==> config.mk <==
export PLATFORM = ihp-sg13g2
export DESIGN_NAME = cube_root
export DESIGN_NICKNAME = d
export VERILOG_FILES = /design/src/rtl/cube_root_pkg.sv /design/src/rtl/cube_root_iter_step.sv /design/src/rtl/cube_root.sv
export SDC_FILE = /design/constraint.sdc
export NUM_CORES = 1
export LEC_CHECK = 0
export BUFFER_PORTS_ARGS = -buffer_cell sg13g2_buf_2
export CELL_PAD_IN_SITES_DETAIL_PLACEMENT = 1
export CELL_PAD_IN_SITES_GLOBAL_PLACEMENT = 2
export CORE_MARGIN = 17
export CORE_UTILIZATION = 37
export CTS_CLUSTER_DIAMETER = 30
export DETAILED_ROUTE_END_ITERATION = 8
export HOLD_SLACK_MARGIN = 0.12
export PLACE_DENSITY = 0.89
export SLEW_MARGIN = 20
export SYNTH_ARGS = -nofsm -noshare
export SYNTH_HDL_FRONTEND = slang
export SYNTH_HIERARCHICAL = 1
export SYNTH_SLANG_ARGS = --single-unit
export TNS_END_PERCENT = 100
==> constraint.sdc <==
create_clock -name clock -period 6 [get_ports clock]
set_input_delay 0.3 -clock clock [delete_from_list [all_inputs] [get_ports clock]]
set_output_delay 0.3 -clock clock [all_outputs]
set_load 0.03 [all_outputs]
==> src/rtl/cube_root_pkg.sv <==
// Shared types and helpers for the iterative cube-root unit.
package cube_root_pkg;

    typedef enum logic [1:0] {IDLE, BUSY, DONE} cbrt_state_t;

    // Radicand bits consumed per iteration.
    localparam int CBRT_SHIFT = 3;

    function automatic int cbrt_iter(input int width);
        return (width + 2) / 3;
    endfunction

endpackage

==> src/rtl/cube_root_iter_step.sv <==
// One digit-by-digit cube-root step: tries to append a 1 to the partial root.
module cbrt_iter_step #(
    parameter int WIDTH = 32,
    parameter int ITER  = 11,
    parameter int SW    = 6
) (
    input  logic [WIDTH-1:0] rem,
    input  logic [ITER-1:0]  y,
    input  logic [SW-1:0]    s,
    output logic [WIDTH-1:0] rem_next,
    output logic [ITER-1:0]  y_next
);
    localparam int TW = 2 * ITER + 2;
    localparam int CW = (WIDTH > TW) ? WIDTH : TW;

    logic [TW-1:0] y2;
    logic [TW-1:0] t;
    logic [CW-1:0] rem_sh;
    logic [CW-1:0] t_cmp;
    logic [CW-1:0] t_sh;
    logic          ge;

    // t = (2y+1)^3 - (2y)^3; compared against rem>>s so the shifted t never overflows.
    always_comb begin
        y2       = {{(TW - ITER - 1){1'b0}}, y, 1'b0};
        t        = TW'(3) * y2 * (y2 + TW'(1)) + TW'(1);
        rem_sh   = CW'(rem >> s);
        t_cmp    = CW'(t);
        ge       = rem_sh >= t_cmp;
        t_sh     = t_cmp << s;
        rem_next = ge ? rem - t_sh[WIDTH-1:0] : rem;
        y_next   = {y[ITER-2:0], ge};
    end

endmodule

==> src/rtl/cube_root.sv <==
// Iterative unsigned cube root, 3 radicand bits per cycle, valid/ready handshake.
// Define CBRT_REMAINDER_EN to expose the remainder port.
module cube_root
    import cube_root_pkg::*;
#(
    parameter  int WIDTH = 32,
    localparam int ITER  = cbrt_iter(WIDTH)
) (
    input  logic             clock,
    input  logic             reset,
    input  logic             in_valid,
    output logic             in_ready,
    input  logic [WIDTH-1:0] num,
    output logic             out_valid,
    input  logic             out_ready,
    output logic [ITER-1:0]  root
`ifdef CBRT_REMAINDER_EN
    ,
    output logic [WIDTH-1:0] remainder
`endif
);
    localparam int            SW     = $clog2(CBRT_SHIFT * ITER);
    localparam logic [SW-1:0] S_INIT = SW'(CBRT_SHIFT * (ITER - 1));

    cbrt_state_t      state;
    logic [WIDTH-1:0] rem_acc;
    logic [ITER-1:0]  y_acc;
    logic [SW-1:0]    s_cnt;
    logic [WIDTH-1:0] rem_next;
    logic [ITER-1:0]  y_next;

    cbrt_iter_step #(
        .WIDTH (WIDTH),
        .ITER  (ITER),
        .SW    (SW)
    ) u_step (
        .rem      (rem_acc),
        .y        (y_acc),
        .s        (s_cnt),
        .rem_next (rem_next),
        .y_next   (y_next)
    );

    always_ff @(posedge clock) begin
        if (reset) begin
            state     <= IDLE;
            in_ready  <= 1'b1;
            out_valid <= 1'b0;
            root      <= '0;
            rem_acc   <= '0;
            y_acc     <= '0;
            s_cnt     <= '0;
`ifdef CBRT_REMAINDER_EN
            remainder <= '0;
`endif
        end else begin
            case (state)
                IDLE: begin
                    if (in_valid) begin
                        rem_acc  <= num;
                        y_acc    <= '0;
                        s_cnt    <= S_INIT;
                        in_ready <= 1'b0;
                        state    <= BUSY;
                    end
                end
                BUSY: begin
                    rem_acc <= rem_next;
                    y_acc   <= y_next;
                    if (s_cnt == '0) state <= DONE;
                    else             s_cnt <= s_cnt - SW'(CBRT_SHIFT);
                end
                // First DONE cycle publishes the result; the handshake needs out_valid already high.
                DONE: begin
                    if (!out_valid) begin
                        out_valid <= 1'b1;
                        root      <= y_acc;
`ifdef CBRT_REMAINDER_EN
                        remainder <= rem_acc;
`endif
                    end else if (out_ready) begin
                        out_valid <= 1'b0;
                        in_ready  <= 1'b1;
                        state     <= IDLE;
                    end
                end
                default: state <= IDLE;
            endcase
        end
    end

endmodule
==> ihp-sg13g2_excerpts/config.mk <==
# Excerpt of ihp-sg13g2/config.mk
# A value set with ?= is a default, which the design's own settings replace.
export DONT_USE_CELLS += \
sg13g2_lgcp_1 \
sg13g2_sighold \
sg13g2_slgcp_1 \
sg13g2_dfrbp_2
export MIN_ROUTING_LAYER    ?= Metal2
export MAX_ROUTING_LAYER    ?= Metal5
==> ihp-sg13g2_excerpts/tech.lef <==
# Excerpt of ihp-sg13g2/lef/sg13g2_tech.lef
LAYER Metal2
  TYPE ROUTING ;
  DIRECTION VERTICAL ;
  PITCH 0.48 ;
  WIDTH 0.20 ;
END Metal2
LAYER Metal3
  TYPE ROUTING ;
  DIRECTION HORIZONTAL ;
  PITCH 0.42 ;
  WIDTH 0.20 ;
END Metal3
LAYER Metal4
  TYPE ROUTING ;
  DIRECTION VERTICAL ;
  PITCH 0.48 ;
  WIDTH 0.20 ;
END Metal4
LAYER Metal5
  TYPE ROUTING ;
  DIRECTION HORIZONTAL ;
  PITCH 0.42 ;
  WIDTH 0.20 ;
END Metal5
# Excerpt of ihp-sg13g2/lef/sg13g2_stdcell.lef
SITE CoreSite
  CLASS CORE ;
  SIZE 0.48 BY 3.78 ;
END CoreSite
==> ihp-sg13g2_excerpts/setRC.tcl <==
# Excerpt of ihp-sg13g2/setRC.tcl
# Resistance in kohm and capacitance in pF, per um of wire. Final timing uses extracted values instead.
set_layer_rc -layer Metal2 -resistance 2.53519E-03 -capacitance 1.69121E-04
set_layer_rc -layer Metal3 -resistance 1.54329E-03 -capacitance 1.82832E-04
set_layer_rc -layer Metal4 -resistance 6.31424E-04 -capacitance 1.66454E-04
set_layer_rc -layer Metal5 -resistance 6.84051E-04 -capacitance 8.57431E-05
set_wire_rc -signal -resistance 2.07259E-03 -capacitance 1.73072E-04
set_wire_rc -clock -resistance 2.48603E-03 -capacitance 1.44812E-04
==> ihp-sg13g2_excerpts/cells.lib <==
/* An excerpt, not the whole library; the values are those that the flow read. It holds, for a
   selection of cell families, the type with the most instances after synthesis. It also covers part
   of the worst setup path after layout. Delay tables are given for some arcs of that path, cut to
   the rows and columns near its slews and loads. Where several tables fit an arc's edges, the
   slowest sets its delay; tables that set no delay on this path are left out. Further tables are
   examples, with their first few index points only. Everything else is left out. */
/* ihp-sg13g2/lib/sg13g2_stdcell_typ_1p20V_25C.lib */
library (sg13g2_stdcell_typ_1p20V_25C) {
  delay_model : table_lookup;
  capacitive_load_unit (1,pf);
  leakage_power_unit : "1pW";
  time_unit : "1ns";
  voltage_unit : "1V";
  nom_temperature : 25;
  nom_voltage : 1.2;
  operating_conditions (sg13g2_stdcell_typ_1p20V_25C) {
    process : 1;
    temperature : 25;
    voltage : 1.2;
  }
  power_lut_template (POWER_7x7ds1) {
    variable_1 : input_transition_time;
    variable_2 : total_output_net_capacitance;
  }
  lu_table_template (TIMING_DELAY_7x7ds1) {
    variable_1 : input_net_transition;
    variable_2 : total_output_net_capacitance;
  }
  cell (sg13g2_a21o_2) {
    area : 14.5152;
    pin (X) {
      direction : "output";
      function : "((A1*A2)+B1)";
      timing () {
        related_pin : "A1";
        timing_sense : positive_unate;
        timing_type : combinational;
        when : "!B1";
        cell_fall (TIMING_DELAY_7x7ds1) {
          index_1 ("0.0186, 0.0966");
          index_2 ("0.001, 0.0468, 0.078");
          values ( \
            "0.116168, 0.192407, 0.229488", \
            "0.146876, 0.22352, 0.260912" \
          );
        }
      }
    }
    pin (A1) {
      direction : "input";
      capacitance : 0.00289873;
    }
    pin (A2) {
      direction : "input";
      capacitance : 0.00289238;
    }
    pin (B1) {
      direction : "input";
      capacitance : 0.00274853;
    }
  }
  cell (sg13g2_a21oi_1) {
    area : 9.072;
    cell_leakage_power : 114.477;
    pin (Y) {
      direction : "output";
      function : "!((A1*A2)+B1)";
    }
    pin (A1) {
      direction : "input";
      capacitance : 0.00301392;
    }
    pin (A2) {
      direction : "input";
      capacitance : 0.00304949;
    }
    pin (B1) {
      direction : "input";
      capacitance : 0.00287829;
    }
  }
  cell (sg13g2_buf_1) {
    area : 7.2576;
    cell_leakage_power : 110.317;
    pin (X) {
      direction : "output";
      function : "A";
    }
    pin (A) {
      direction : "input";
      capacitance : 0.00226339;
    }
  }
  cell (sg13g2_buf_8) {
    area : 23.5872;
    pin (X) {
      direction : "output";
      function : "A";
      timing () {
        related_pin : "A";
        timing_sense : positive_unate;
        timing_type : combinational;
        cell_fall (TIMING_DELAY_7x7ds1) {
          index_1 ("0.0186, 0.0966");
          index_2 ("0.001, 0.1872, 0.312");
          values ( \
            "0.0630408, 0.128584, 0.164302", \
            "0.100198, 0.166951, 0.202729" \
          );
        }
      }
    }
    pin (A) {
      direction : "input";
      capacitance : 0.00856578;
    }
  }
  cell (sg13g2_nand2_1) {
    area : 7.2576;
    cell_leakage_power : 81.2456;
    pin (Y) {
      direction : "output";
      function : "!(A*B)";
    }
    pin (A) {
      direction : "input";
      capacitance : 0.00288593;
    }
    pin (B) {
      direction : "input";
      capacitance : 0.00297812;
    }
  }
  cell (sg13g2_nor2_1) {
    area : 7.2576;
    cell_leakage_power : 82.9235;
    pin (Y) {
      direction : "output";
      function : "!(A+B)";
      internal_power () {
        related_pin : "B";
        rise_power (POWER_7x7ds1) {
          index_1 ("0.0186, 0.0966, 0.174");
          index_2 ("0.001, 0.0234, 0.039");
          values ( \
            "0.00214703, 0.00254861, 0.00255102", \
            "0.00206685, 0.00230515, 0.00233929", \
            "0.00221496, 0.00228389, 0.00230219" \
          );
        }
      }
    }
    pin (A) {
      direction : "input";
      capacitance : 0.00304068;
    }
    pin (B) {
      direction : "input";
      capacitance : 0.00291906;
    }
  }
  cell (sg13g2_nor3_2) {
    area : 16.3296;
    pin (Y) {
      direction : "output";
      function : "!(A+B+C)";
      timing () {
        related_pin : "B";
        timing_sense : negative_unate;
        timing_type : combinational;
        cell_rise (TIMING_DELAY_7x7ds1) {
          index_1 ("0.0186, 0.0966, 0.174");
          index_2 ("0.001, 0.0468, 0.078");
          values ( \
            "0.0646975, 0.269395, 0.406645", \
            "0.0892436, 0.298488, 0.43628", \
            "0.103805, 0.324675, 0.46273" \
          );
        }
      }
    }
    pin (A) {
      direction : "input";
      capacitance : 0.00575969;
    }
    pin (B) {
      direction : "input";
      capacitance : 0.0057518;
    }
    pin (C) {
      direction : "input";
      capacitance : 0.00557185;
    }
  }
  cell (sg13g2_o21ai_1) {
    area : 9.072;
    cell_leakage_power : 126.64;
    pin (Y) {
      direction : "output";
      function : "!((A1+A2)*B1)";
      timing () {
        related_pin : "A1";
        timing_sense : negative_unate;
        timing_type : combinational;
        cell_rise (TIMING_DELAY_7x7ds1) {
          index_1 ("0.0186, 0.0966");
          index_2 ("0.001, 0.0234");
          values ( \
            "0.0668415, 0.223627", \
            "0.0953483, 0.256032" \
          );
        }
      }
    }
    pin (A1) {
      direction : "input";
      capacitance : 0.00337155;
    }
    pin (A2) {
      direction : "input";
      capacitance : 0.0033406;
    }
    pin (B1) {
      direction : "input";
      capacitance : 0.00320963;
    }
  }
}
## After elaboration in Yosys (flattened, before gate mapping)

Cells that the tools add are included.

- $add $sub $neg: 4
- Bitwise operators: 1
- Shift-type cells: 2
- Reduce and logical (&&, ||, !) cells: 10
- Order comparisons: 1
- Eq/ne operators: 8
- Multiplexer cells: 19
- Multiply operators: 2

Operators by type and width:

| operator | number |
|---|---|
| $mux 32 | 2 |
| $pmux 32 s2 | 1 |
| $ge 32x24->1 | 1 |
| $shl 24x6->32 | 1 |
| $shr 32x6->32 | 1 |
| $sub 32x32->32 | 1 |
| $add 24x1->24 const B | 1 |
| $mul 13x24->23 | 1 |
| $pmux 11 s2 | 1 |
| $add 12x1->13 const B | 1 |
| $mul 2x11->13 const A | 1 |
| $mux 6 | 2 |
| $pmux 6 s2 | 1 |
| $mux 11 | 1 |
| $ne 2x2->1 const B | 5 |
| $mux 2 | 4 |
| $reduce_and 4->1 | 2 |
| $logic_not 6->1 | 1 |
| $pmux 2 s3 | 1 |
| $reduce_and 3->1 | 2 |
| $sub 6x2->6 const B | 1 |
| $mux 1 | 5 |
| $reduce_and 2->1 | 2 |
| $reduce_bool 2->1 | 2 |
| other kinds (6) | 6 |

- Bits in registers: 64
- Logic and storage cells: 54
- Input bits: 36
- Output and inout port bits: 13

## Logic depth before layout (Yosys ltp)

- Word-level depth: 7
- Depth in mapped cells: 58
- Gate-level depth less buffers: 44

## Cells and area by module

The synthesis kept the hierarchy.

By module, submodules not included:

| module | cells an instance | area an instance (um^2) | seq. area each (um^2) | times used |
|---|---|---|---|---|
| cbrt_iter_step | 2604 | 27177.8 | 0.0 | 1 |
| cube_root | 324 | 5705.8 | 3135.3 | 1 |

## Least setup slack after synthesis

OpenSTA, ideal clock, no wires.

- Path kind: flip-flop to flip-flop
- From: register y_acc[5]
- To: register rem_acc[31]
- Path buffers: 7
- Required time: 5.874 ns
- Library setup time: 0.126 ns
- Arrival time: 5.941 ns
- Stages on the path, launching flop included: 52
- Period minus slack after synthesis: 6.067 ns
- Setup slack: -0.067 ns
- Cell sequence: dfrbpq_1 > buf_8 > buf_16 > or2_1 > a22oi_1 > buf_8 > a21oi_2 > nor3_2 > mux2_2 > or3_1 > a221oi_1 > xnor2_1 > xor2_1 > xor2_1 > or2_1 > buf_2 > a21o_1 > a21oi_2 > [16 not listed] > o21ai_1 > a21o_1 > nand3_1 > buf_4 > a221oi_1 > or3_1 > buf_4 > a21oi_2 > o21ai_1 > a221oi_1 > a21oi_1 > o21ai_1 > xnor2_1 > nor2_1 > xor2_1 > mux2_1 > nor2_1 > nor3_1

- Longest elaborated chain between the ends: 7
- Elaborated cells between the ends (all ways): 11
- Classes of those cells: 3 x add/sub; 2 x mul; 1 x order compare; 1 x eq/ne; 1 x shift; 2 x mux; 1 x reduce/logical

Ends and longest elaborated chain:

| what | RTL line | source |
|---|---|---|
| start: declaration | cube_root.sv:27 | `logic [ITER-1:0] y_acc;` |
| start signal: assignment | cube_root.sv:69 | `y_acc <= y_next;` |
| $mul 2x11->13 / $add 12x1->13 (equally long branches) | cube_root_iter_step.sv:26 | `t = TW'(3) * y2 * (y2 + TW'(1)) + TW'(1);` |
| $mul 13x24->23 (*) | cube_root_iter_step.sv:26 |  |
| $add 24x1->24 (*) | cube_root_iter_step.sv:26 |  |
| $shl 24x6->32 (*) | cube_root_iter_step.sv:30 | `t_sh = t_cmp << s;` |
| $sub 32x32->32 (*) | cube_root_iter_step.sv:31 | `rem_next = ge ? rem - t_sh[WIDTH-1:0] : rem;` |
| $mux 32 (*) | cube_root_iter_step.sv:31 |  |
| via rem_next[31] | cube_root.sv:29 | `logic [WIDTH-1:0] rem_next;` |
| $pmux 32 s2 (*) | cube_root.sv:57 | `case (state)` |
| end signal: assignment | cube_root.sv:60 | `rem_acc <= num;` |
| end signal: assignment | cube_root.sv:68 | `rem_acc <= rem_next;` |
| end: declaration | cube_root.sv:26 | `logic [WIDTH-1:0] rem_acc;` |

Mark *: on every way through the listed nets, which the timed path passes. The rest lies on a longest branch. The select of a mux whose other input is x is not followed.
A chain may end at the register's enable or synchronous reset.

## Worst setup path after layout

- From: register y_acc[0]
- To: register rem_acc[31]

Same word-level chain as after synthesis.

## Use of the excerpt's cells after synthesis

Instances and area:

| cell type | number | area (um^2) |
|---|---|---|
| nor2_1 | 352 | 2554.7 |
| nand2_1 | 292 | 2119.2 |
| o21ai_1 | 278 | 2522.0 |
| a21oi_1 | 229 | 2077.5 |
| buf_1 | 223 | 1618.4 |
| buf_8 | 33 | 778.4 |
| nor3_2 | 8 | 130.6 |
| a21o_2 | 1 | 14.5 |
| types not in the excerpt (35) | 1512 | 21068.3 |
| total | 2928 | 32883.7 |

## Worst setup path after layout, arc by arc

With extracted wires. A load is pins plus wire; the timer also models wire resistance, so a delay can differ from the table's value at that load.

- Path kind: flip-flop to flip-flop
- Clock arrival at the launching flip-flop: 0.2255 ns

Arc by arc:

| cell type | pins | edge in and out | input wire delay (ns) | slew at the input (ns) | output load (pF) | cell delay (ns) |
|---|---|---|---|---|---|---|
| dfrbpq_2 | CLK to Q | rise to fall | 0.0000 | 0.0233 | 0.0186 | 0.1928 |
| buf_8 | A to X | fall to fall | 0.0004 | 0.0412 | 0.0542 | 0.0922 |
| buf_8 | A to X | fall to fall | 0.0014 | 0.0351 | 0.0372 | 0.0835 |
| a21o_2 | A1 to X | fall to fall | 0.0004 | 0.0290 | 0.0279 | 0.1647 |
| buf_8 | A to X | fall to fall | 0.0006 | 0.0675 | 0.0112 | 0.0900 |
| a22oi_1 | B1 to Y | fall to rise | 0.0001 | 0.0215 | 0.0190 | 0.1643 |
| o21ai_1 | A1 to Y | rise to fall | 0.0003 | 0.1896 | 0.0117 | 0.1490 |
| or4_1 | A to X | fall to fall | 0.0001 | 0.1015 | 0.0114 | 0.2539 |
| buf_2 | A to X | fall to fall | 0.0001 | 0.0676 | 0.0238 | 0.1146 |
| buf_1 | A to X | fall to fall | 0.0006 | 0.0491 | 0.0168 | 0.1048 |
| nor3_1 | C to Y | fall to rise | 0.0002 | 0.0607 | 0.0056 | 0.1100 |
| a22oi_1 | B1 to Y | rise to fall | 0.0000 | 0.1118 | 0.0079 | 0.1012 |
| [31 not listed] | n/a | n/a | n/a | n/a | n/a | n/a |
| a21oi_2 | A2 to Y | rise to fall | 0.0002 | 0.0818 | 0.0134 | 0.0917 |
| o21ai_1 | A1 to Y | fall to rise | 0.0002 | 0.0714 | 0.0072 | 0.1305 |
| a221oi_1 | A2 to Y | rise to fall | 0.0001 | 0.1068 | 0.0135 | 0.1503 |
| buf_1 | A to X | fall to fall | 0.0001 | 0.1237 | 0.0060 | 0.1052 |
| nand3_1 | B to Y | fall to rise | 0.0001 | 0.0312 | 0.0042 | 0.0434 |
| o21ai_1 | B1 to Y | rise to fall | 0.0000 | 0.0517 | 0.0078 | 0.0703 |
| xnor2_1 | B to Y | fall to fall | 0.0001 | 0.0824 | 0.0074 | 0.1246 |
| nor2_2 | A to Y | fall to rise | 0.0001 | 0.0693 | 0.0090 | 0.0799 |
| xor2_1 | B to X | rise to rise | 0.0002 | 0.0568 | 0.0081 | 0.1313 |
| mux2_1 | A0 to X | rise to rise | 0.0001 | 0.1036 | 0.0097 | 0.1419 |
| nor2_2 | B to Y | rise to fall | 0.0001 | 0.0549 | 0.0077 | 0.0397 |
| nor3_2 | B to Y | fall to rise | 0.0001 | 0.0558 | 0.0024 | 0.0829 |

- Arrival time: 7.6379 ns
- Required time: 6.0959 ns
- Setup slack: -1.5420 ns

==> impl_metrics.csv <==
group,metric,value,unit
status,run_status,"finished with violations",
status,violations,"max-fanout violations, negative setup slack",
clocking,tritoncts_buffers,17,
power,clock_network_fraction_of_design_power,17.8,%
timing,rsz0062_at_grt,"yes",
grt,grt.overflow.total,0,
worst_setup_path,critical-path-slowest-cell,"or4_1",
clocking,cts_htree_levels,4,
clocking,cts.root.buffer_cell,"buf_16",
routing,drt_pass1_iterations,5,
worst_setup_path,most_frequent_cell_on_the_critical_path,"o21ai_1",
floorplan,floorplan.rows,78,
synth,synth_ff_type,"dfrbpq_1",
synth,number_of_warnings_issued_by_yosys,4,
grt,number_of_global_route_vias_before_repair,26200,
power,power-per-cell-area,78.7,nW/um^2
floorplan,start_util,37.5,%
synth,synthDistinctLibCells,43,
floorplan,die_y_extent,332,microns
routing,drt-total-wl,143,mm
timing,worst_slack,-1.54,ns
power,power.net_switching,1.45,mW
placed_design,gpl.final_weighted_congestion,0.564,
power,vdd_drop_max,0.00286,V
synth,synth_largest_type_area_fraction,9.53,%
worst_setup_path,criticalPathCategory,"register to register",
final_layout,number_of_antenna_repair_diodes,0,
timing,finalHoldViolations,0,
routing,detail_route.wirelength.metal2,64.1,mm
routing,routed-wl-metal4,26.2,mm
final_layout,finished_cell_area,42300,sq um
synth,seq_area_frac_synth,9.53,%
placed_design,detailed_place_hpwl,95.4,mm
final_layout,layout-area-overhead-vs-synth,28.5,%
clocking,hold_buffers,0,
timing,maxSlewViolCount,0,
clocking,clk-insertion-delay-late,0.23,ns
power,totalPowerFinal,3.32,mW
routing,highest_layer,"Metal5",
power,cell_internal_pwr,1.87,mW
worst_setup_path,timing.critical_path.arrival,7.64,ns
routing,dr_total_vias,28900,
clocking,clock_tree_from_tritoncts,"done",
floorplan,n_tap_cell,0,
worst_setup_path,crit_path_end_kind,"register",
grt,globalRouteTotalUtil,15.0,%
worst_setup_path,cp_max_fo,7,
synth,mean_syn_cell_area,11.2,sq um
placed_design,dpl-instance-area,38400,sq um
synth,syn_inst,2928,
power,p_sw_share,43.7,%
routing,drt-initial-drc-count,3329,
power,static_leakage,2560,nW
synth,yosys-top-cells-area,"dfrbpq_1 (9.5%), nor2_1 (7.8%), o21ai_1 (7.7%), xnor2_1 (7.1%), nand2_1 (6.4%)",
worst_setup_path,crit_path_start_kind,"register",
routing,postRouteAntennaNets,0,
timing,report.final.setup_viol,33,
placed_design,io_buffer_count,48,
timing,fin_crit_sh,126,%
hold_path,timing.hold.worst.class,"register to register",
routing,wl_per_cell,36.0,microns
placed_design,place.detailed.instances,3727,
timing,timing.slew.headroom,79.1,%
final_layout,final_cell_count_no_fill,3987,
routing,drc,0,
grt,grt_max_degree,17,
clocking,clock_path_buffers,2,
synth,netlist_top_cells_count,"nor2_1 (352), nand2_1 (292), o21ai_1 (278)",
timing,max_slew.worst_pin.slew,0.525,ns
synth,synth_area,32900,sq um
flow_run,cap_viol_max_count,0,
final_layout,finish.net_count,4025,
worst_setup_path,critical_path.max_stage_delay,0.25,ns
synth,ys_seq_elements,64,
floorplan,die_width,332,microns
routing,avgViaCountPerCell,7.24,
synth,yosys.area.top_type,"dfrbpq_1",
power,sequentialPowerShare,21.8,%
timing,drv_fanout,1,
floorplan,ios,49,
grt,wire_length_of_the_first_global_routing_pass,197,mm
synth,leading_cell_type_by_number_of_instances_after_synthesis,"nor2_1",
timing,fin_worst_skew,0.0178,ns
clocking,clkTransAtPathRegs,0.02,ns
final_layout,drive_above_1_share,13.1,%
routing,route.metal3.wl,52.3,mm
floorplan,die_area,110000,sq um
clocking,cts.sink_count,64,
timing,maxClockFrequency,133,MHz
power,p_comb_share,60.4,%
timing,final.min_clock_period,7.54,ns
grt,antenna_found_initial,0,
floorplan,core-area,87700,sq um
worst_setup_path,required,6.10,ns
## layout make-up
class,count,area [sq um]
Tie cell,64,464
Timing Repair Buffer,1373,11400
Fill cell,7027,45500
Sequential cell,64,3150
Clock buffer,17,771
Multi-Input combinational cell,2382,26000
Inverter,87,497
## cells by family after synthesis
logic type | share of synthesized area, %
AND/OR/NAND/NOR | 32.2
AO/OA/AOI/OAI | 24.7
buffers and inverters | 13.7
XOR/XNOR | 10.2
multiplexers | 9.58
flip-flops | 9.53
other | 0.0221
## worst paths after layout
check,cells after the start,endpoint,slack (ns),start
worst max register to register,54,rem_acc[31],-1.54,y_acc[0]
worst min register to register,2,root[5],0.31,root[5]
worst max-delay path,54,rem_acc[31],-1.54,y_acc[0]
worst min-delay path,2,root[5],0.31,root[5]
## critical path: cells and delay by family, from the launching register on
family                    cells  cell delay, ns
AOI/OAI and AO/OA            22            3.05
xor gates and xnor gates      3            0.37
buffers and inverters        11            1.12
DFF                           1            0.19
muxes                         2            0.37
and+or+nand+nor              16            2.26
## flip-flops by register name (all words and copies together), names as in the netlist
name and cells:
s_cnt 6, rem_acc 32, root 11, y_acc 11, in_ready 1, out_valid 1
state 2
## routing by layer
metal | vias up | global-route usage [%]
Metal1 | 12200 | -
Metal2 | 13600 | 38.1
Metal3 | 2928 | 20.1
Metal4 | 140 | 4.26
Metal5 | - | 0.0153
## stage by stage
stage / setup TNS [ns] / setup slack [ns] / hold slack (ns) / util [%]
after floorplan: -0.0103 / -0.0103 / 0.282 / -
after global placement: -3.15 / -0.760 / 0.288 / 43.7
after detailed placement: -9.35 / -1.09 / 0.302 / 43.7
after CTS: -3.64 / -0.638 / 0.270 / 46.7
after global routing: -28.40 / -1.94 / 0.302 / 48.2
final: -17.81 / -1.54 / 0.309 / 48.2
## power groups by stage
| stage | logic, mW | clock network [mW] | registers, mW |
|---|---|---|---|
| 2_1_floorplan | 1.16 | 0 | 0.663 |
| 3_3_place_gp | 1.47 | 0 | 0.703 |
| 3_5_place_dp | 1.55 | 0 | 0.709 |
| 4_1_cts | 1.70 | 0.586 | 0.704 |
| 5_1_grt | 2.11 | 0.613 | 0.726 |
| 6_report | 2.01 | 0.592 | 0.723 |
## what timing repair did
| item | CTS | global route |
|---|---|---|
| pin swaps | 135 | 149 |
| resized for setup | 100 | 175 |
| endpoints found under the setup margin | 32 | 33 |
| setup buffers | 192 | 104 |
## placed cells by master (no fill, tap or decap), types with 12 or more instances in the layout
master    synthesis  routed
a21o_1           80      78
a21oi_1         229     207
a21oi_2          17      39
a221oi_1         73      73
a22oi_1         110     110
and2_1           68      63
and3_1           18      18
buf_1           223    1084
buf_16            3      21
buf_2            83     219
buf_4            52      20
buf_8            33      46
dfrbpq_1         64      55
inv_1            85      82
mux2_1          100      99
mux4_1           34      34
nand2_1         292     275
nand2_2           6      23
nand2b_1         50      48
nand3_1          93      93
nand3b_1         19      19
nand4_1          21      21
nor2_1          352     305
nor2_2           11      58
nor2b_1          55      50
nor3_1          112      71
nor3_2            8      49
nor4_1           19      15
nor4_2            8      12
o21ai_1         278     278
or2_1            45      45
or3_1            21      20
or4_1            13      13
tiehi             1      64
xnor2_1         160     160
xor2_1           72      72
Note: power is estimated with default switching activity, not from simulation.
